<file path="src/rtl/trap_controller.sv">
// trap_controller: machine-mode trap entry/return for the execute stage.
// It holds mstatus/mtvec/mepc/mcause and the privilege level. It issues one
// registered PC redirect plus flush, then holds it until fetch accepts.
module trap_controller #(
  parameter logic [31:0] RESET_TVEC = 32'h0000_0000
) (
  input  logic        clk,
  input  logic        rst_n,
  input  logic        exceptionE,
  input  logic [7:0]  exceptionCodeE,
  input  logic        iretE,
  input  logic [1:0]  retKindE,
  input  logic [31:0] pcE,
  input  logic        irqExt,
  input  logic        csrWe,
  input  logic [11:0] csrAddr,
  input  logic [31:0] csrWData,
  output logic [31:0] csrRData,
  output logic        redirectValid,
  input  logic        redirectReady,
  output logic [31:0] redirectPC,
  output logic        flush,
  output logic        busy,
  output logic [1:0]  privMode
);

  typedef enum logic {IDLE, REDIRECT} state_e;

  localparam logic [11:0] ADDR_MSTATUS = 12'h300;
  localparam logic [11:0] ADDR_MTVEC   = 12'h305;
  localparam logic [11:0] ADDR_MEPC    = 12'h341;
  localparam logic [11:0] ADDR_MCAUSE  = 12'h342;
  localparam logic [1:0]  PRIV_M       = 2'b11;
  localparam logic [1:0]  PRIV_U       = 2'b00;
  localparam logic [31:0] IRQ_CAUSE    = 32'h8000_000B;
  localparam logic [31:0] IRQ_VEC_OFS  = 32'h0000_002C;
  localparam logic [7:0]  ILLEGAL_CODE = 8'd2;

  state_e      state_q, state_d;
  logic [1:0]  priv_q, priv_d;
  logic        mie_q, mie_d;
  logic        mpie_q, mpie_d;
  logic [1:0]  mpp_q, mpp_d;
  logic [31:0] mtvec_q, mtvec_d;
  logic [31:0] mepc_q, mepc_d;
  logic [31:0] mcause_q, mcause_d;
  logic        redirect_valid_q, redirect_valid_d;
  logic [31:0] redirect_pc_q, redirect_pc_d;

  logic        bad_ret;
  logic        exc_sel;
  logic        mret_sel;
  logic        irq_sel;
  logic [7:0]  exc_code;
  logic [31:0] tvec_base;

  // Event priority: exception (including unsupported xRET) > mret > interrupt.
  always_comb begin
    bad_ret   = iretE && (retKindE != 2'b11);
    exc_sel   = exceptionE || bad_ret;
    mret_sel  = !exc_sel && iretE;
    irq_sel   = !exc_sel && !iretE && irqExt && mie_q;
    exc_code  = exceptionE ? exceptionCodeE : ILLEGAL_CODE;
    tvec_base = {mtvec_q[31:2], 2'b00};
  end

  // Next-state, CSR update and redirect generation.
  // NOTE: every *_d gets its _q value first so no path through this block can infer a latch.
  always_comb begin
    state_d          = state_q;
    priv_d           = priv_q;
    mie_d            = mie_q;
    mpie_d           = mpie_q;
    mpp_d            = mpp_q;
    mtvec_d          = mtvec_q;
    mepc_d           = mepc_q;
    mcause_d         = mcause_q;
    redirect_valid_d = redirect_valid_q;
    redirect_pc_d    = redirect_pc_q;

    case (state_q)
      IDLE: begin
        if (exc_sel || irq_sel) begin
          mepc_d           = pcE & 32'hFFFF_FFFC;
          mcause_d         = irq_sel ? IRQ_CAUSE : {24'b0, exc_code};
          mpie_d           = mie_q;
          mie_d            = 1'b0;
          mpp_d            = priv_q;
          priv_d           = PRIV_M;
          redirect_pc_d    = (irq_sel && mtvec_q[0]) ? tvec_base + IRQ_VEC_OFS : tvec_base;
          redirect_valid_d = 1'b1;
          state_d          = REDIRECT;
        end else if (mret_sel) begin
          priv_d           = mpp_q;
          mie_d            = mpie_q;
          mpie_d           = 1'b1;
          mpp_d            = PRIV_U;
          redirect_pc_d    = mepc_q;
          redirect_valid_d = 1'b1;
          state_d          = REDIRECT;
        end else if (csrWe) begin
          // Software CSR writes land only on cycles with no trap or return.
          case (csrAddr)
            ADDR_MSTATUS: begin
              mie_d  = csrWData[3];
              mpie_d = csrWData[7];
              mpp_d  = (csrWData[12:11] == PRIV_M) ? PRIV_M : PRIV_U;
            end
            ADDR_MTVEC:  mtvec_d  = csrWData;
            ADDR_MEPC:   mepc_d   = csrWData & 32'hFFFF_FFFC;
            ADDR_MCAUSE: mcause_d = csrWData;
            default: ;
          endcase
        end
      end
      REDIRECT: begin
        if (redirectReady) begin
          redirect_valid_d = 1'b0;
          state_d          = IDLE;
        end
      end
      default: state_d = IDLE;
    endcase
  end

  // State register with synchronous active-low reset.
  // NOTE: sequential state uses non-blocking assignments so all flops update together at the edge.
  always_ff @(posedge clk) begin
    if (!rst_n) begin
      state_q          <= IDLE;
      priv_q           <= PRIV_M;
      mie_q            <= 1'b0;
      mpie_q           <= 1'b0;
      mpp_q            <= PRIV_U;
      mtvec_q          <= RESET_TVEC;
      mepc_q           <= 32'h0;
      mcause_q         <= 32'h0;
      redirect_valid_q <= 1'b0;
      redirect_pc_q    <= 32'h0;
    end else begin
      state_q          <= state_d;
      priv_q           <= priv_d;
      mie_q            <= mie_d;
      mpie_q           <= mpie_d;
      mpp_q            <= mpp_d;
      mtvec_q          <= mtvec_d;
      mepc_q           <= mepc_d;
      mcause_q         <= mcause_d;
      redirect_valid_q <= redirect_valid_d;
      redirect_pc_q    <= redirect_pc_d;
    end
  end

  // CSR read port shows pre-edge register state; unmapped addresses read zero.
  always_comb begin
    csrRData = 32'h0;
    case (csrAddr)
      ADDR_MSTATUS: csrRData = {19'b0, mpp_q, 3'b0, mpie_q, 3'b0, mie_q, 3'b0};
      ADDR_MTVEC:   csrRData = mtvec_q;
      ADDR_MEPC:    csrRData = mepc_q;
      ADDR_MCAUSE:  csrRData = mcause_q;
      default:      csrRData = 32'h0;
    endcase
  end

  // Redirect, flush and stall are all asserted exactly while REDIRECT is held.
  assign redirectValid = redirect_valid_q;
  assign flush         = redirect_valid_q;
  assign busy          = redirect_valid_q;
  assign redirectPC    = redirect_pc_q;
  assign privMode      = priv_q;

endmodule

</file>
<file path="config.mk">
export PLATFORM = ihp-sg13g2
export DESIGN_NAME = trap_controller
export DESIGN_NICKNAME = d
export VERILOG_FILES = /design/src/rtl/trap_controller.sv
export SDC_FILE = /design/constraint.sdc
export NUM_CORES = 1
export LEC_CHECK = 0
export BUFFER_PORTS_ARGS = -buffer_cell sg13g2_buf_2
export CORE_MARGIN = 22
export CORE_UTILIZATION = 60
export DETAILED_ROUTE_END_ITERATION = 12
export PLACE_DENSITY = 0.87
export SLEW_MARGIN = 15
export SYNTH_ARGS = -nofsm -noshare
export SYNTH_HDL_FRONTEND = slang
export SYNTH_SLANG_ARGS = --single-unit
</file>
<file path="constraint.sdc">
create_clock -name clk -period 2.2 [get_ports clk]
set_input_delay 0.11 -clock clk [delete_from_list [all_inputs] [get_ports clk]]
set_output_delay 0.11 -clock clk [all_outputs]
set_load 0.01 [all_outputs]
</file>
<file path="ihp-sg13g2_excerpts/config.mk">
# Some lines of ihp-sg13g2/config.mk
# A value set with ?= is a default, which the design's own settings replace.
export DONT_USE_CELLS += \
sg13g2_lgcp_1 \
sg13g2_sighold \
sg13g2_slgcp_1 \
sg13g2_dfrbp_2
export CORE_MARGIN ?= 17.5
export PLACE_DENSITY ?= 0.65
export MIN_ROUTING_LAYER    ?= Metal2
export MAX_ROUTING_LAYER    ?= Metal5
</file>
<file path="ihp-sg13g2_excerpts/tech.lef">
# Some lines of ihp-sg13g2/lef/sg13g2_tech.lef
LAYER Metal1
  TYPE ROUTING ;
  DIRECTION HORIZONTAL ;
  PITCH 0.42 ;
  WIDTH 0.16 ;
END Metal1
LAYER Metal2
  TYPE ROUTING ;
  DIRECTION VERTICAL ;
  PITCH 0.48 ;
  WIDTH 0.20 ;
END Metal2
LAYER Metal3
  TYPE ROUTING ;
  DIRECTION HORIZONTAL ;
  PITCH 0.42 ;
  WIDTH 0.20 ;
END Metal3
LAYER Metal4
  TYPE ROUTING ;
  DIRECTION VERTICAL ;
  PITCH 0.48 ;
  WIDTH 0.20 ;
END Metal4
LAYER Metal5
  TYPE ROUTING ;
  DIRECTION HORIZONTAL ;
  PITCH 0.42 ;
  WIDTH 0.20 ;
END Metal5
# Some lines of ihp-sg13g2/lef/sg13g2_stdcell.lef
SITE CoreSite
  CLASS CORE ;
  SIZE 0.48 BY 3.78 ;
END CoreSite
</file>
<file path="ihp-sg13g2_excerpts/setRC.tcl">
# Some lines of ihp-sg13g2/setRC.tcl
# Resistance in kohm and capacitance in pF, per um of wire. Final timing uses extracted values instead.
set_layer_rc -layer Metal2 -resistance 2.53519E-03 -capacitance 1.69121E-04
set_layer_rc -layer Metal3 -resistance 1.54329E-03 -capacitance 1.82832E-04
set_layer_rc -layer Metal4 -resistance 6.31424E-04 -capacitance 1.66454E-04
set_layer_rc -layer Metal5 -resistance 6.84051E-04 -capacitance 8.57431E-05
set_wire_rc -signal -resistance 2.07259E-03 -capacitance 1.73072E-04
set_wire_rc -clock -resistance 2.48603E-03 -capacitance 1.44812E-04
</file>
<file path="ihp-sg13g2_excerpts/cells.lib">
/* An excerpt, not the whole library; the values are those that the flow read. Cells: for some kinds
   of gate, the type with the most total area after synthesis of the first run. It also covers part
   of the worst setup path after layout of the first run. Delay tables are given for some arcs of
   that path, cut to the rows and columns near its slews and loads. Of an arc's conditions, only
   those that set its delay on the path are kept. Everything else is left out. */
/* ihp-sg13g2/lib/sg13g2_stdcell_typ_1p20V_25C.lib */
library (sg13g2_stdcell_typ_1p20V_25C) {
  delay_model : table_lookup;
  capacitive_load_unit (1,pf);
  leakage_power_unit : "1pW";
  time_unit : "1ns";
  voltage_unit : "1V";
  input_threshold_pct_fall : 50;
  input_threshold_pct_rise : 50;
  nom_temperature : 25;
  nom_voltage : 1.2;
  output_threshold_pct_fall : 50;
  output_threshold_pct_rise : 50;
  slew_lower_threshold_pct_fall : 20;
  slew_lower_threshold_pct_rise : 20;
  slew_upper_threshold_pct_fall : 80;
  slew_upper_threshold_pct_rise : 80;
  operating_conditions (sg13g2_stdcell_typ_1p20V_25C) {
    process : 1;
    temperature : 25;
    voltage : 1.2;
  }
  lu_table_template (TIMING_DELAY_7x7ds1) {
    variable_1 : input_net_transition;
    variable_2 : total_output_net_capacitance;
  }
  cell (sg13g2_a21oi_1) {
    area : 9.072;
    cell_leakage_power : 114.477;
    pin (Y) {
      direction : "output";
      function : "!((A1*A2)+B1)";
      max_capacitance : 0.3;
    }
    pin (A1) {
      direction : "input";
      capacitance : 0.00301392;
    }
    pin (A2) {
      direction : "input";
      capacitance : 0.00304949;
    }
    pin (B1) {
      direction : "input";
      capacitance : 0.00287829;
    }
  }
  cell (sg13g2_a22oi_1) {
    area : 10.8486;
    pin (Y) {
      direction : "output";
      function : "!((A1*A2)+(B1*B2))";
      max_capacitance : 0.3;
      timing () {
        related_pin : "B1";
        timing_sense : negative_unate;
        timing_type : combinational;
        when : "(A1 * !A2)";
        cell_fall (TIMING_DELAY_7x7ds1) {
          index_1 ("0.0966, 0.174, 0.3294, 0.6408");
          index_2 ("0.001, 0.0234");
          values ( \
            "0.0650739, 0.169775", \
            "0.0807496, 0.201356", \
            "0.101953, 0.253105", \
            "0.129183, 0.333669" \
          );
        }
      }
    }
    pin (A1) {
      direction : "input";
      capacitance : 0.00310361;
    }
    pin (A2) {
      direction : "input";
      capacitance : 0.00309569;
    }
    pin (B1) {
      direction : "input";
      capacitance : 0.00303787;
    }
    pin (B2) {
      direction : "input";
      capacitance : 0.00301539;
    }
  }
  cell (sg13g2_and3_1) {
    area : 12.7008;
    pin (X) {
      direction : "output";
      function : "(A*B*C)";
      max_capacitance : 0.3;
      timing () {
        related_pin : "B";
        timing_sense : positive_unate;
        timing_type : combinational;
        cell_rise (TIMING_DELAY_7x7ds1) {
          index_1 ("0.174, 0.3294, 0.6408");
          index_2 ("0.039, 0.0648");
          values ( \
            "0.27465, 0.346648", \
            "0.311633, 0.383739", \
            "0.367178, 0.438386" \
          );
        }
      }
    }
    pin (A) {
      direction : "input";
      capacitance : 0.00253572;
    }
    pin (B) {
      direction : "input";
      capacitance : 0.00251441;
    }
    pin (C) {
      direction : "input";
      capacitance : 0.00252248;
    }
  }
  cell (sg13g2_buf_1) {
    area : 7.2576;
    cell_leakage_power : 110.317;
    pin (X) {
      direction : "output";
      function : "A";
      max_capacitance : 0.3;
    }
    pin (A) {
      direction : "input";
      capacitance : 0.00226339;
    }
  }
  cell (sg13g2_buf_2) {
    area : 9.072;
    pin (X) {
      direction : "output";
      function : "A";
      max_capacitance : 0.6;
      timing () {
        related_pin : "A";
        timing_sense : positive_unate;
        timing_type : combinational;
        cell_rise (TIMING_DELAY_7x7ds1) {
          index_1 ("0.0186, 0.0966");
          index_2 ("0.001, 0.0468, 0.078");
          values ( \
            "0.0560683, 0.126202, 0.169967", \
            "0.0935084, 0.164723, 0.20844" \
          );
        }
      }
    }
    pin (A) {
      direction : "input";
      capacitance : 0.00261926;
    }
  }
  cell (sg13g2_dfrbpq_1) {
    area : 48.9888;
    cell_leakage_power : 510.516;
    pin (Q) {
      direction : "output";
      function : "IQ";
      max_capacitance : 0.3;
    }
    pin (CLK) {
      direction : "input";
      capacitance : 0.00276968;
    }
    pin (D) {
      direction : "input";
      capacitance : 0.00141962;
    }
    pin (RESET_B) {
      direction : "input";
      capacitance : 0.00508666;
    }
    ff (IQ,IQN) {
      clear : "RESET_B'";
      clocked_on : "CLK";
      next_state : "D";
    }
  }
  cell (sg13g2_mux2_1) {
    area : 18.144;
    cell_leakage_power : 246.339;
    pin (X) {
      direction : "output";
      function : "(!S*A0)+(S*A1)";
      max_capacitance : 0.3;
    }
    pin (A0) {
      direction : "input";
      capacitance : 0.00278055;
    }
    pin (A1) {
      direction : "input";
      capacitance : 0.00288461;
    }
    pin (S) {
      direction : "input";
      capacitance : 0.00505031;
    }
  }
  cell (sg13g2_nand2_1) {
    area : 7.2576;
    cell_leakage_power : 81.2456;
    pin (Y) {
      direction : "output";
      function : "!(A*B)";
      max_capacitance : 0.3;
    }
    pin (A) {
      direction : "input";
      capacitance : 0.00288593;
    }
    pin (B) {
      direction : "input";
      capacitance : 0.00297812;
    }
  }
  cell (sg13g2_nand2b_1) {
    area : 9.072;
    pin (Y) {
      direction : "output";
      function : "!(!A_N*B)";
      max_capacitance : 0.3;
      timing () {
        related_pin : "A_N";
        timing_sense : positive_unate;
        timing_type : combinational;
        cell_fall (TIMING_DELAY_7x7ds1) {
          index_1 ("0.0186, 0.0966");
          index_2 ("0.001, 0.0234, 0.039");
          values ( \
            "0.0626503, 0.158686, 0.222765", \
            "0.0948581, 0.191487, 0.25572" \
          );
        }
      }
    }
    pin (A_N) {
      direction : "input";
      capacitance : 0.00224218;
    }
    pin (B) {
      direction : "input";
      capacitance : 0.00302537;
    }
  }
  cell (sg13g2_nor4_1) {
    area : 10.8864;
    pin (Y) {
      direction : "output";
      function : "!(A+B+C+D)";
      max_capacitance : 0.3;
      timing () {
        related_pin : "D";
        timing_sense : negative_unate;
        timing_type : combinational;
        cell_rise (TIMING_DELAY_7x7ds1) {
          index_1 ("0.0186, 0.0966");
          index_2 ("0.001, 0.0234");
          values ( \
            "0.0712824, 0.340684", \
            "0.0957404, 0.36616" \
          );
        }
      }
    }
    pin (A) {
      direction : "input";
      capacitance : 0.00298675;
    }
    pin (B) {
      direction : "input";
      capacitance : 0.003003;
    }
    pin (C) {
      direction : "input";
      capacitance : 0.00297233;
    }
    pin (D) {
      direction : "input";
      capacitance : 0.00283259;
    }
  }
}
</file>
# == Word-level counts from Yosys, hierarchy flattened ==
# Cells that the tools add are included.
# word_totals
output_inout_bits,69
word_cells,82
reg_bits,136
# op_classes
eq_ne,9
bitwise,3
add_sub_neg,1
n_mux,37
n_reduce_logical,22
# op_table
operator,count
$mux W32,12
$pmux W32 S4,1
$eq A12 B10 Y1 const B,4
$add A32 B6 Y32 const B,1
$mux W1,14
$mux W2,7
$mux W8,1
$reduce_and A4 Y1,2
$reduce_bool A2 Y1,4
$logic_and A1 B1 Y1,6
$reduce_bool A3 Y1,2
$reduce_and A5 Y1,1
$ne A2 B2 Y1 const B,2
$pmux W1 S2,2
$reduce_and A2 Y1,2
$ne A3 B3 Y1 const B,1
$not A1 Y1,3
$reduce_and A3 Y1,1
$eq A2 B2 Y1 const B,1
$logic_not A1 Y1,2
$logic_or A1 B1 Y1,2
$ne A2 B1 Y1 const B,1

# == Depth between registers and ports, before layout ==
# Gate-level depths: netlist of the first run.
# logic_depth
word_depth,10
mapped_depth,9
depth_no_buf,6

# == Least setup slack after synthesis of the first run ==
# Ideal clock, no wire load.
# synth_timing
path_type,reg-to-reg
from,register mtvec_q[12]
to,register redirect_pc_q[30] (netlist: redirectPC[30])
n_path_buf,1
stages_incl_launch_ff,8
arrival_ns,1.232
slack_ns,0.840
synth_period_minus_slack_ns,1.360
path_cell_list,dfrbpq_1 buf_8 nand4_1 or4_1 nor4_2 nand4_1 xor2_1 o21ai_1
# synth_between
elab_chain_cells,3
# synth_rtl
element,line_no,rtl
start: declaration,44,"logic [31:0] mtvec_q, mtvec_d;"
start signal: assignment,146,mtvec_q <= mtvec_d;
$add A32 B6 Y32,90,redirect_pc_d = (irq_sel && mtvec_q[0]) ? tvec_base + IRQ_VEC_OFS : tvec_base;
$mux W32,90,
$mux W32,83,if (exc_sel || irq_sel) begin
end signal: assignment,150,redirect_pc_q <= redirect_pc_d;
end: declaration,48,"logic [31:0] redirect_pc_q, redirect_pc_d;"
# No other way between the ends.
# A chain may end at the register's enable or synchronous reset.

# == Worst setup path in the final report of the first run ==
# layout_timing
from,input csrAddr[1]
to,output csrRData[20]
# layout_between
elab_chain_cells,2
elab_cells_between_ends,5
classes_between,eq/ne: 4; mux: 1
# layout_rtl
element,line_no,rtl
start: declaration,16,"input logic [11:0] csrAddr,"
$eq A12 B10 Y1,157,case (csrAddr)
$pmux W32 S4 (*),157,
end: declaration,18,"output logic [31:0] csrRData,"
# Mark *: on every way between the ends. The rest lies on a longest branch, timed or not.

# == Use of the excerpt's cells after synthesis of the first run ==
# synth_cells_by_type
cell_type,count,total_area_um2
dfrbpq_1,132,6466.5
nand2_1,169,1226.5
a21oi_1,111,1007.0
nand2b_1,69,626.0
mux2_1,31,562.5
a22oi_1,51,553.3
buf_1,59,428.2
buf_2,14,127.0
and3_1,8,101.6
nor4_1,4,43.5
other types (22),235,2447.6
all cells,883,13589.7

# == Slew, load and delay along the final worst setup path of the first run ==
# Loads are pin plus wire capacitance. Wire resistance can move a delay away from a plain table lookup.
# layout_launch
path_type,input-to-output
port_arrival_ns,0.1100
# layout_arcs
cell_type,pins,edges,wire_delay_in_ns,input_slew_ns,fanout,output_load_pF,cell_delay_ns,t_out_ns
buf_2,A->X,fall->fall,0.0001,0.0002,4,0.0180,0.0751,0.1852
nand2b_1,A_N->Y,fall->fall,0.0002,0.0388,1,0.0039,0.0834,0.2687
nor4_1,D->Y,fall->rise,0.0000,0.0374,3,0.0173,0.2728,0.5415
and3_1,B->X,rise->rise,0.0002,0.3348,8,0.0541,0.3536,0.8954
buf_1,A->X,rise->rise,0.0011,0.2288,8,0.0412,0.2313,1.1279
buf_1,A->X,rise->rise,0.0006,0.1736,8,0.0516,0.2485,1.3770
a22oi_1,B1->Y,rise->fall,0.0011,0.2148,1,0.0066,0.1183,1.4964
nand2_1,B->Y,fall->rise,0.0001,0.0856,1,0.0064,0.0675,1.5640
buf_2,A->X,rise->rise,0.0001,0.0501,1,0.0165,0.0948,1.6589
# layout_path_end
arrival_ns,1.6593
required_time_ns,2.0900
slack_ns,0.4307

==> results.py, run 1 <==
metrics = {
    "logic_synthesis": {
        "synth.ff_latch_count": 132,
        "synthDominantAreaCellType": "sg13g2_dfrbpq_1",
        "yosysTopAreaCellShare_pct": 47.6,
        "synth-xor-area-share_pct": 2.99,
        "muxShareOfSynthArea_pct": 4.14,
        "synth-compound-area-share_pct": 15.6,
        "yosys_warnings": 1,
        "post_synth_inst_count": 883,
        "synthTopCellsByArea": "sg13g2_dfrbpq_1 48%, sg13g2_nand2_1 9.0%, sg13g2_a21oi_1 7.4%",
        "synth_comb_area_leader": "simple AND/OR/NAND/NOR gates",
        "yosysUniqueCellTypes": 32,
        "ys_seq_area_share_pct": 47.6,
        "synthesis.area_sq_um": 13600,
        "fraction_of_the_mapped_netlist_area_in_simple_logic_gates_pct": 23.7,
        "syn_avg_cell_area_sq_um": 15.4,
    },
    "clock_tree": {
        "ctsRootBufferMaster": "sg13g2_buf_8",
        "cts_htree_levels": 5,
        "cts_made_buffers": 49,
        "clock_latency_ns": 0.37,
        "postCtsResizedCells": 0,
        "cts.path.max_buffers": 3,
        "tritoncts_num_sinks": 132,
        "cts.reportedPaths.clkPinSlew_ns": 0.02,
        "cts_tree": "built",
    },
    "global_route": {
        "grt_overflow_total": 0,
        "via_count_of_the_first_global_routing_pass": 7471,
        "grt_first_pass_wirelength_mm": 53.7,
        "grt_usage_pct": 12.3,
        "grt_start_max_net_pins": 17,
        "grt_antenna_before_repair": 0,
    },
    "route": {
        "vias": 7738,
        "post_drt_via_cell_ratio": 6.10,
        "remaining_drc_errors": 0,
        "ant_nets": 0,
        "routed_wirelength_mm": 35.3,
        "detailedRoute.firstIterationViolations": 626,
        "wire_per_inst_microns": 27.9,
        "drt_pre_antenna_iters": 5,
    },
    "worst_setup_path": {
        "critical_register_to_register_path_endpoint": "redirectPC[31]",
        "cp.arrival_ns": 1.66,
        "cp_max_fo": 8,
        "depth_of_the_most_critical_reg_to_reg_path": 6,
        "reg2reg_from": "mtvec_q[7]",
        "critPathCaptureType": "primary output",
        "crit_path_start_kind": "primary input",
        "timing_worst_setup_path_type": "in2out",
        "critPathRequiredTime_ns": 2.09,
        "regToRegSetupSlack_ns": 0.51,
    },
    "worst_hold_path": {
        "hp-class": "in2reg",
        "worstHoldEndpoint": "mcause_q[6]",
        "hold_path_depth": 3,
        "hp-start": "exceptionCodeE[6]",
    },
    "pwr": {
        "vdd.ir_drop.worst_v": 0.00585,
        "power_density_nw_per_um2": 387,
        "cellLeakagePower_nw": 402,
        "fin_total_pwr_w": 0.00698,
    },
    "run_status": {
        "status": "complete, but fails checks",
        "violated_checks": "max-fanout violations",
    },
    "sta": {
        "finalHoldViolations": 0,
        "final_hold_slack_ns": 0.0219,
        "post-route-period-util_pct": 80.4,
        "rsz0062_at_grt": "false",
        "max_freq_mhz": 565,
        "setup_ws_ns": 0.431,
        "setup_total_negative_slack_ns": 0,
        "maxSlewHeadroom_pct": 77.1,
        "final_max_slew_viol_count": 0,
        "finalSetupViolations": 0,
        "pins_over_their_fanout_limit": 1,
        "worst_clock_skew_ns": 0.00916,
        "timing.final.crit_period_ns": 1.77,
        "worst_slew_pin_slew_ns": 0.575,
    },
    "die": {
        "core_sq_um": 22100,
        "initial_core_util_pct": 61.4,
        "n_tap_cell": 0,
        "dieWidth_microns": 195,
        "floorplan.rows": 39,
        "design.portCount": 162,
        "die_area_sq_um": 37800,
        "die_height_microns": 195,
    },
    "placed_design": {
        "gp_routability_congestion": 0.566,
        "pre_cts_ws_ns": 0.435,
        "port-buffer-count": 157,
        "place_hpwl_mm": 25.6,
    },
    "cells_and_area": {
        "fin_nets": 1360,
        "n_antenna_cell": 0,
        "area_growth_pct": 32.6,
        "layout-drive-gt1-share_pct": 17.1,
    },
    "flow_run": {
        "max_cap_violations": 0,
    },
}
-- placed cells by master (no fill, tap or decap) --
cell,n
sg13g2_a21o_1,4
sg13g2_buf_1,82
sg13g2_a22oi_1,51
sg13g2_tiehi,132
sg13g2_nor4_1,4
sg13g2_a221oi_1,9
sg13g2_buf_2,165
sg13g2_a21oi_1,111
sg13g2_nor2_1,27
sg13g2_nand2b_1,69
sg13g2_nor2b_1,4
sg13g2_xnor2_1,10
sg13g2_inv_1,11
sg13g2_and3_1,8
sg13g2_and2_1,19
sg13g2_dlygate4sd3_1,38
sg13g2_or3_1,1
sg13g2_tielo,2
sg13g2_dfrbpq_1,132
sg13g2_buf_8,33
sg13g2_o21ai_1,40
sg13g2_mux2_1,31
sg13g2_nor4_2,2
sg13g2_buf_16,16
sg13g2_nand4_1,12
sg13g2_or2_1,6
sg13g2_a21oi_2,1
sg13g2_nand3_1,46
sg13g2_and4_1,2
sg13g2_or4_1,1
sg13g2_xor2_1,18
sg13g2_nand2_1,169
sg13g2_nor3_1,13
-- worst max-delay path, cell delays in order --
cell and delay [ns]:
sg13g2_buf_2 0.08, sg13g2_nand2b_1 0.08, sg13g2_nor4_1 0.27, sg13g2_and3_1 0.35, sg13g2_buf_1 0.23, sg13g2_buf_1 0.25
sg13g2_a22oi_1 0.12, sg13g2_nand2_1 0.07, sg13g2_buf_2 0.09
-- what timing repair did --
action,CTS,global route
setup buffers,0,0
setup endpoints to repair,0,0
hold endpoints to repair,62,1
hold buffers,37,1
-- metal layers --
metal | wire length (microns) | global-route usage [%]
Metal2 | 18400 | 32.5
Metal3 | 14900 | 18.1
Metal4 | 2000 | 0.174
Metal5 | 46 | 0
-- state kept, by name (all words and copies together) (netlist names), 2 cells and up --
signal,flops
mcause_q,32
mepc_q,30
mpp_q,2
mtvec_q,32
privMode,2
redirectPC,30
-- synth_stat cells, drive strengths merged --
| library cell | count |
|---|---|
| xnor2 | 10 |
| nand4 | 12 |
| a21o | 4 |
| buf | 84 |
| or4 | 1 |
| and3 | 8 |
| or3 | 1 |
| inv | 7 |
| or2 | 6 |
| nor3 | 13 |
| a21oi | 112 |
| nor4 | 6 |
| a22oi | 51 |
| nor2 | 27 |
| tiehi | 1 |
| dfrbpq | 132 |
| nor2b | 4 |
| and2 | 19 |
| nand2b | 69 |
| nand3 | 46 |
| mux2 | 31 |
| a221oi | 9 |
| o21ai | 40 |
| nand2 | 169 |
| tielo | 1 |
| xor2 | 18 |
| and4 | 2 |
-- worst max-delay path by stage --
| stage | from | endpoint | slack, ns | cells past startpoint |
|---|---|---|---|---|
| finish | csrAddr[1] | csrRData[20] | 0.43 | 9 |
| global route | csrAddr[1] | csrRData[20] | 0.35 | 9 |
| CTS | csrAddr[1] | csrRData[18] | 0.48 | 9 |
| detailed placement | csrAddr[1] | mtvec_q[25] | 0.43 | 9 |
| global placement | csrAddr[1] | mtvec_q[23] | 0.48 | 9 |
| floorplan | mtvec_q[12] | redirectPC[30] | 0.84 | 7 |
-- report_power, final --
part	internal (W)	switching (W)
registers	0.00336	0.0000430
clock network	0.00216	0.000921
logic	0.000213	0.000279
total	0.00574	0.00124
-- layout make-up --
class / count / area, sq um
fillers: 825 / 4120
clock inverters: 4 / 21.8
tie cells: 134 / 973
multi-input cells: 658 / 6310
repair buffers: 285 / 2710
flip-flops and latches: 132 / 6470
inverters: 7 / 38.1
clock buffers: 49 / 1500
-- cell families after synthesis --
group | Yosys count
compound gates | 216
xor+xnor | 28
buf+inv | 91
flops | 132
mux | 31
other cells | 2
simple gates | 383
-- stage by stage --
step	util, %	instances	instance area (sq um)
3_5_place_dp	71.7	1178	15900
3_3_place_gp	71.7	1178	15900
2_1_floorplan	-	1015	14500
6_report	81.4	1269	18000
4_1_cts	81.3	1268	18000
5_1_grt	81.4	1269	18000
No activity file was read; power rests on OpenSTA's default activity.
==> inputs of run 2 (changes only) <==
Settings changed: ABC_AREA set to 1, CORE_UTILIZATION 60 to 50, PLACE_DENSITY 0.87 to 0.78.
Clock period 2.2 ns to 1.56 ns, I/O delays scaled along.
==> run 2 against run 1 <==
Effect of this change: the run ends with max-fanout violations, negative setup slack unresolved; clock power up 41%; routed wire length up 12%; sequential power up 46%; largest power group unchanged; hold slack worse by 0.0055 ns; sequential share of layout area down 2.4 points; synthesized area down 4.2%; core utilization down 5.6 points; flip-flop and latch count unchanged.
==> results.py, run 2 <==
metrics = {
    "run_status": {
        "status": "complete, but fails checks",
        "violated_checks": "max-fanout violations, negative setup slack",
    },
    "worst_setup_path": {
        "cp_max_fo": 3,
        "reg2reg_from": "mie_q",
        "crit_path_start_kind": "flip-flop",
        "timing_worst_setup_path_type": "reg2reg",
        "cp.arrival_ns": 2.77,
        "cp_cell_sequence": "nand2_2 -> inv_2 -> nand3_1 -> nor2_2 -> buf_1 -> nand4_1 -> nor3_2 -> nand4_1 -> buf_2 -> nor3_2 -> nand4_1 -> nor3_2 -> nand4_1 -> buf_2 -> buf_1 -> nor3_2 -> buf_2 -> xnor2_1 -> o21ai_1 -> a21oi_1",
        "critPathRequiredTime_ns": 1.80,
        "path_buf_inv": 6,
        "critical_path.top_delay_family": "simple AND/OR/NAND/NOR gates",
        "critical_register_to_register_path_endpoint": "redirectPC[27]",
        "critPathCaptureType": "flip-flop",
        "cpMaxStageDelayCell": "sg13g2_dfrbpq_2",
        "depth_of_the_most_critical_reg_to_reg_path": 20,
        "regToRegSetupSlack_ns": -0.97,
        "path_depth": 20,
        "endpoint": "redirectPC[27]",
        "slowest_delay_ns": 0.20,
        "timing.critical_path.from": "mie_q",
    },
    "clock_tree": {
        "cts.path.max_buffers": 3,
        "cts.reportedPaths.clkPinSlew_ns": 0.03,
        "cts_htree_levels": 5,
        "cts_made_buffers": 49,
        "ctsRootBufferMaster": "sg13g2_buf_8",
        "cts_tree": "built",
        "clock_latency_ns": 0.37,
        "tritoncts_num_sinks": 132,
    },
    "route": {
        "wire_per_inst_microns": 27.8,
        "drt_pre_antenna_iters": 4,
        "remaining_drc_errors": 0,
        "vias": 8423,
        "routed-wl-metal4_mm": 3.87,
        "post_drt_via_cell_ratio": 5.90,
        "ant_nets": 0,
        "metal3_length_mm": 16.9,
        "detailedRoute.firstIterationViolations": 590,
        "routed_wirelength_mm": 39.7,
        "routedLengthmetal2_mm": 19.0,
        "top_layer": "Metal5",
    },
    "logic_synthesis": {
        "yosysTopAreaCellShare_pct": 49.7,
        "yosysUniqueCellTypes": 32,
        "yosys_warnings": 1,
        "ys_dominant_reg_cell": "sg13g2_dfrbpq_1",
        "synth_top_cells_by_count": "177 x sg13g2_a21oi_1, 168 x sg13g2_o21ai_1, 133 x sg13g2_inv_1, 132 x sg13g2_dfrbpq_1, 79 x sg13g2_nand2_1",
        "ys_seq_area_share_pct": 49.7,
        "synthesis.area_sq_um": 13000,
        "synthTopCellsByArea": "sg13g2_dfrbpq_1 50%, sg13g2_a21oi_1 12%, sg13g2_o21ai_1 12%",
        "synthDominantAreaCellType": "sg13g2_dfrbpq_1",
        "yosys.cell_count.top_type": "sg13g2_a21oi_1",
        "post_synth_inst_count": 905,
        "syn_avg_cell_area_sq_um": 14.4,
        "synth.ff_latch_count": 132,
    },
    "cells_and_area": {
        "area_growth_pct": 48.6,
        "largestRegisters": "mcause_q x32, mtvec_q x32",
        "design_area_sq_um": 19300,
        "layout_commonest_cell": "sg13g2_buf_2",
        "mostFrequentLayoutCells": "189 x sg13g2_buf_2, 168 x sg13g2_o21ai_1, 168 x sg13g2_a21oi_1",
        "fin_nets": 1517,
        "layout-drive-gt1-share_pct": 22.1,
        "n_antenna_cell": 0,
    },
    "placed_design": {
        "port-buffer-count": 157,
        "placed_area_sq_um": 16100,
        "gp_routability_congestion": 0.569,
        "place_hpwl_mm": 27.2,
    },
    "sta": {
        "max_freq_mhz": 395,
        "finalHoldViolations": 0,
        "rsz0062_at_grt": "true",
        "worst_clock_skew_ns": 0.00510,
        "finalSetupViolations": 70,
        "pins_over_their_fanout_limit": 1,
        "final_hold_slack_ns": 0.0164,
        "timing.final.crit_period_ns": 2.53,
        "setup_ws_ns": -0.969,
        "worst_slew_pin_slew_ns": 0.259,
        "post-route-period-util_pct": 162,
        "maxSlewHeadroom_pct": 89.7,
        "final_max_slew_viol_count": 0,
    },
    "pwr": {
        "vdd.ir_drop.worst_v": 0.0151,
        "power_density_nw_per_um2": 535,
        "share_seq_of_total_power_pct": 48.1,
        "total_switching_power_w": 0.00197,
        "p_sw_share_pct": 19.0,
        "comb_power_share_pct": 10.1,
        "cellLeakagePower_nw": 549,
        "internal-power_w": 0.00839,
        "power.share.clock_pct": 41.9,
    },
    "flow_run": {
        "max_cap_violations": 0,
    },
    "die": {
        "die_height_microns": 205,
        "design.portCount": 162,
        "initial_core_util_pct": 51.0,
        "core_sq_um": 25500,
        "die_area_sq_um": 42200,
        "floorplan.rows": 42,
        "dieWidth_microns": 205,
        "n_tap_cell": 0,
    },
    "global_route": {
        "grt_usage_pct": 12.6,
        "grt_start_max_net_pins": 17,
        "grt_overflow_total": 0,
        "via_count_of_the_first_global_routing_pass": 8519,
        "grt_first_pass_wirelength_mm": 60.2,
        "grt_antenna_before_repair": 0,
    },
    "worst_hold_path": {
        "hp-class": "in2reg",
    },
}
run 2: power groups by stage:
stage	sequential (W)	clock (W)	combinational, W
final	0.00498	0.00433	0.00104
after detailed placement	0.00500	0	0.000783
after global placement	0.00500	0	0.000764
after CTS	0.00497	0.00432	0.000943
after floorplan	0.00498	0	0.000437
after global routing	0.00499	0.00452	0.00113
run 2: cell type report:
cell class | count | area [sq um]
multi-input combinational | 569 | 5370
inverter | 134 | 746
timing repair buffer | 404 | 4250
clock buffer | 50 | 1510
clock inverter | 4 | 21.8
fill | 1093 | 6190
tie | 134 | 973
sequential | 132 | 6470
run 2: repair_timing:
action	CTS	global route
pin swaps	9	24
hold buffers	60	0
setup buffers	76	12
endpoints found under the hold margin	77	0
gates resized for setup	42	62
setup endpoints to repair	18	132
run 2: logic make-up (layout without fill, tap and decap cells):
logic type / after synthesis / count (layout) / synth area share (%)
compound gates: 396 / 396 / 28.6
buf+inv: 202 / 592 / 9.83
simple gates: 159 / 159 / 10.2
xor+xnor: 14 / 14 / 1.56
flops: 132 / 132 / 49.7
other cells: 2 / 134 / 0.112
run 2: how the worst min path moves through the flow:
stage               slack [ns]    startpoint  cells after the start            to
detailed placement        0.28  csrWData[18]                      3  mcause_q[18]
global route             0.006       pcE[21]                      5    mepc_q[21]
CTS                      0.003       pcE[21]                      5    mepc_q[21]
finish                    0.02       pcE[26]                      5    mepc_q[26]
floorplan                 0.20  csrWData[12]                      2  mcause_q[12]
global placement          0.27  csrWData[25]                      3  mcause_q[25]
run 2: routing by layer:
layer,GRT usage [%],vias up
Metal1,-,4088
Metal2,30.7,3848
Metal3,19.0,477
Metal4,2.37,10
Metal5,0,-
run 2: through the flow:
stage / setup TNS (ns) / instances / setup WS [ns] / util, % / power, W
after floorplan: -8.42 / 1037 / -0.859 / - / 0.00542
after global placement: -6.33 / 1278 / -0.615 / 63.1 / 0.00576
after detailed placement: -8.23 / 1279 / -0.722 / 63.1 / 0.00578
after CTS: -33.15 / 1465 / -0.729 / 75.8 / 0.0102
after global routing: -27.57 / 1427 / -1.11 / 75.8 / 0.0106
final: -19.05 / 1427 / -0.969 / 75.8 / 0.0104
run 2: tightest hold or removal path, cell delays in order:
cell,delay [ns]
sg13g2_buf_2,0.06
sg13g2_inv_1,0.03
sg13g2_o21ai_1,0.07
sg13g2_o21ai_1,0.09
sg13g2_a21oi_1,0.03
==> inputs of run 3 (changes only) <==
Settings changed: BUFFER_PORTS_ARGS -buffer_cell sg13g2_buf_2 to -buffer_cell sg13g2_buf_4, SKIP_CTS_REPAIR_TIMING set to 1.
==> run 3 against run 2 <==
Effect of this change: the flow still finishes with violations (max-fanout violations, negative setup slack); critical path depth shrank 1; combinational power down 5%; clock power about the same; critical path type unchanged; flip-flop and latch count is the same.
==> results.py, run 3 (same netlist as run 2, synthesis figures left out) <==
metrics = {
    "worst_setup_path": {
        "reg2reg_from": "mie_q",
        "cpMaxStageDelayCell": "sg13g2_dfrbpq_2",
        "critical_register_to_register_path_endpoint": "redirectPC[30]",
        "path_buf_inv": 4,
        "critPathRequiredTime_ns": 1.80,
        "timing.critical_path.from": "mie_q",
        "depth_of_the_most_critical_reg_to_reg_path": 19,
        "cp_max_fo": 5,
        "crit_path_start_kind": "flip-flop",
        "timing_worst_setup_path_type": "reg2reg",
        "critPathCaptureType": "flip-flop",
        "slowest_delay_ns": 0.19,
        "cp.arrival_ns": 2.59,
        "critical_path.top_delay_family": "simple AND/OR/NAND/NOR gates",
        "cp_cell_sequence": "nand2_2 -> inv_2 -> nand3_1 -> nor2_2 -> nand4_1 -> nor3_2 -> nand4_1 -> nor3_2 -> nand4_1 -> nor3_2 -> nand4_1 -> buf_2 -> nor4_2 -> buf_2 -> inv_2 -> o21ai_1 -> nand3_1 -> nand2_1 -> a21oi_2",
        "cpMostUsedCell": "sg13g2_nand4_1",
        "regToRegSetupSlack_ns": -0.79,
    },
    "sta": {
        "worst_clock_skew_ns": 0.0151,
        "final_max_slew_viol_count": 0,
        "setup_ws_ns": -0.787,
        "pins_over_their_fanout_limit": 1,
        "timing.final.crit_period_ns": 2.35,
        "finalHoldViolations": 0,
        "maxSlewHeadroom_pct": 89.7,
        "post-route-period-util_pct": 150,
        "max_freq_mhz": 426,
        "finalSetupViolations": 19,
        "setup_total_negative_slack_ns": -8.69,
        "rsz0062_at_grt": "true",
        "worst_slew_pin_slew_ns": 0.259,
    },
    "pwr": {
        "share_seq_of_total_power_pct": 48.4,
        "total_switching_power_w": 0.00190,
        "cellLeakagePower_nw": 537,
        "power.share.clock_pct": 42.0,
        "comb_power_share_pct": 9.6,
        "vdd.ir_drop.worst_v": 0.0239,
        "internal-power_w": 0.00838,
        "p_sw_share_pct": 18.5,
        "power_density_nw_per_um2": 526,
    },
    "clock_tree": {
        "clock_latency_ns": 0.38,
        "cts_tree": "built",
        "cts_htree_levels": 5,
        "cts.path.max_buffers": 3,
        "ctsRootBufferMaster": "sg13g2_buf_8",
        "tritoncts_num_sinks": 132,
        "cts.reportedPaths.clkPinSlew_ns": 0.02,
        "cts_made_buffers": 49,
    },
    "cells_and_area": {
        "area_growth_pct": 50.1,
        "design_area_sq_um": 19500,
        "largestRegisters": "mcause_q x32, mtvec_q x32",
        "n_antenna_cell": 0,
        "layout-drive-gt1-share_pct": 19.6,
        "layout_commonest_cell": "sg13g2_a21oi_1",
        "mostFrequentLayoutCells": "175 x sg13g2_a21oi_1, 168 x sg13g2_o21ai_1, 163 x sg13g2_buf_4",
        "fin_nets": 1481,
        "final-instance-count-excl-fill": 1391,
        "fill_cells": 1120,
    },
    "global_route": {
        "grt_first_pass_wirelength_mm": 52.9,
        "grt_overflow_total": 0,
        "grt_antenna_before_repair": 0,
        "grt_usage_pct": 11.0,
        "via_count_of_the_first_global_routing_pass": 7668,
        "grt_start_max_net_pins": 17,
    },
    "route": {
        "post_drt_via_cell_ratio": 5.73,
        "ant_nets": 0,
        "drt_pre_antenna_iters": 4,
        "wire_per_inst_microns": 26.3,
        "vias": 7966,
        "detailedRoute.firstIterationViolations": 469,
        "routed_wirelength_mm": 36.6,
        "remaining_drc_errors": 0,
    },
    "worst_hold_path": {
        "hp-class": "in2reg",
        "worstHoldEndpoint": "mepc_q[25]",
        "hp-start": "pcE[25]",
        "hold_path_depth": 5,
    },
    "die": {
        "die_area_sq_um": 42200,
        "die_height_microns": 205,
        "dieWidth_microns": 205,
        "design.portCount": 162,
        "n_tap_cell": 0,
        "floorplan.rows": 42,
        "core_sq_um": 25500,
        "initial_core_util_pct": 51.0,
    },
    "run_status": {
        "violated_checks": "max-fanout violations, negative setup slack",
        "status": "complete, but fails checks",
    },
    "placed_design": {
        "place_hpwl_mm": 27.3,
        "port-buffer-count": 157,
        "gp_routability_congestion": 0.563,
        "placed_area_sq_um": 16900,
        "post-place-cells": 1271,
        "pre_cts_ws_ns": -0.682,
    },
    "flow_run": {
        "max_cap_violations": 0,
    },
}
[run 3: changes by cell type in the layout (fill, tap and decap cells not counted), sizes merged]
cell | before | now
buf | 394 | 358
[run 3: per-layer routing]
metal	wire length, microns	part of all wire [%]	GRT usage, %	vias to the layer above
Metal2	18600	51	26.9	3641
Metal1	-	-	-	4015
Metal5	4	0.011	0	-
Metal4	2040	5.6	0.126	2
Metal3	16000	44	17.9	308
[run 3: power by group through the flow]
stage               logic [W]  clock network, W  registers [W]
detailed placement   0.000845                 0        0.00501
global placement     0.000828                 0        0.00500
floorplan            0.000437                 0        0.00498
CTS                  0.000855           0.00431        0.00498
finish               0.000984           0.00432        0.00498
global route          0.00108           0.00450        0.00499
[run 3: worst reg2reg max path, stage delays in order (launching register included)]
cell	delay (ns)
sg13g2_dfrbpq_2	0.19
sg13g2_nand2_2	0.07
sg13g2_inv_2	0.04
sg13g2_nand3_1	0.12
sg13g2_nor2_2	0.11
sg13g2_nand4_1	0.16
sg13g2_nor3_2	0.12
sg13g2_nand4_1	0.17
sg13g2_nor3_2	0.14
sg13g2_nand4_1	0.17
sg13g2_nor3_2	0.14
sg13g2_nand4_1	0.11
sg13g2_buf_2	0.12
sg13g2_nor4_2	0.13
sg13g2_buf_2	0.13
sg13g2_inv_2	0.03
sg13g2_o21ai_1	0.08
sg13g2_nand3_1	0.09
sg13g2_nand2_1	0.05
sg13g2_a21oi_2	0.05
[run 3: cell type report]
type                       count  area (sq um)  area share (%)
sequential                   132          6470            33.1
multi-input combinational    569          5290            27.1
timing repair buffer         368          4540            23.2
clock buffer                  50          1510            7.74
tie                          134           973            4.98
inverter                     134           742            3.80
clock inverter                 4          21.8           0.111
[run 3: how the worst max path moves through the flow]
stage                endpoint  slack, ns  cells after the start
2_1_floorplan  redirectPC[31]      -0.86                     18
3_3_place_gp   redirectPC[30]      -0.63                     19
3_5_place_dp   redirectPC[26]      -0.68                     18
4_1_cts        redirectPC[27]      -0.71                     17
5_1_grt        redirectPC[30]      -0.94                     19
6_report       redirectPC[30]      -0.79                     19
[run 3: metrics by stage]
stage	utilization, %	power [W]	hold WS [ns]
floorplan	-	0.00542	0.198
global placement	66.2	0.00583	0.271
detailed placement	66.2	0.00585	0.274
CTS	72.2	0.0101	-0.117
global route	76.5	0.0106	0.00937
finish	76.5	0.0103	0.00990
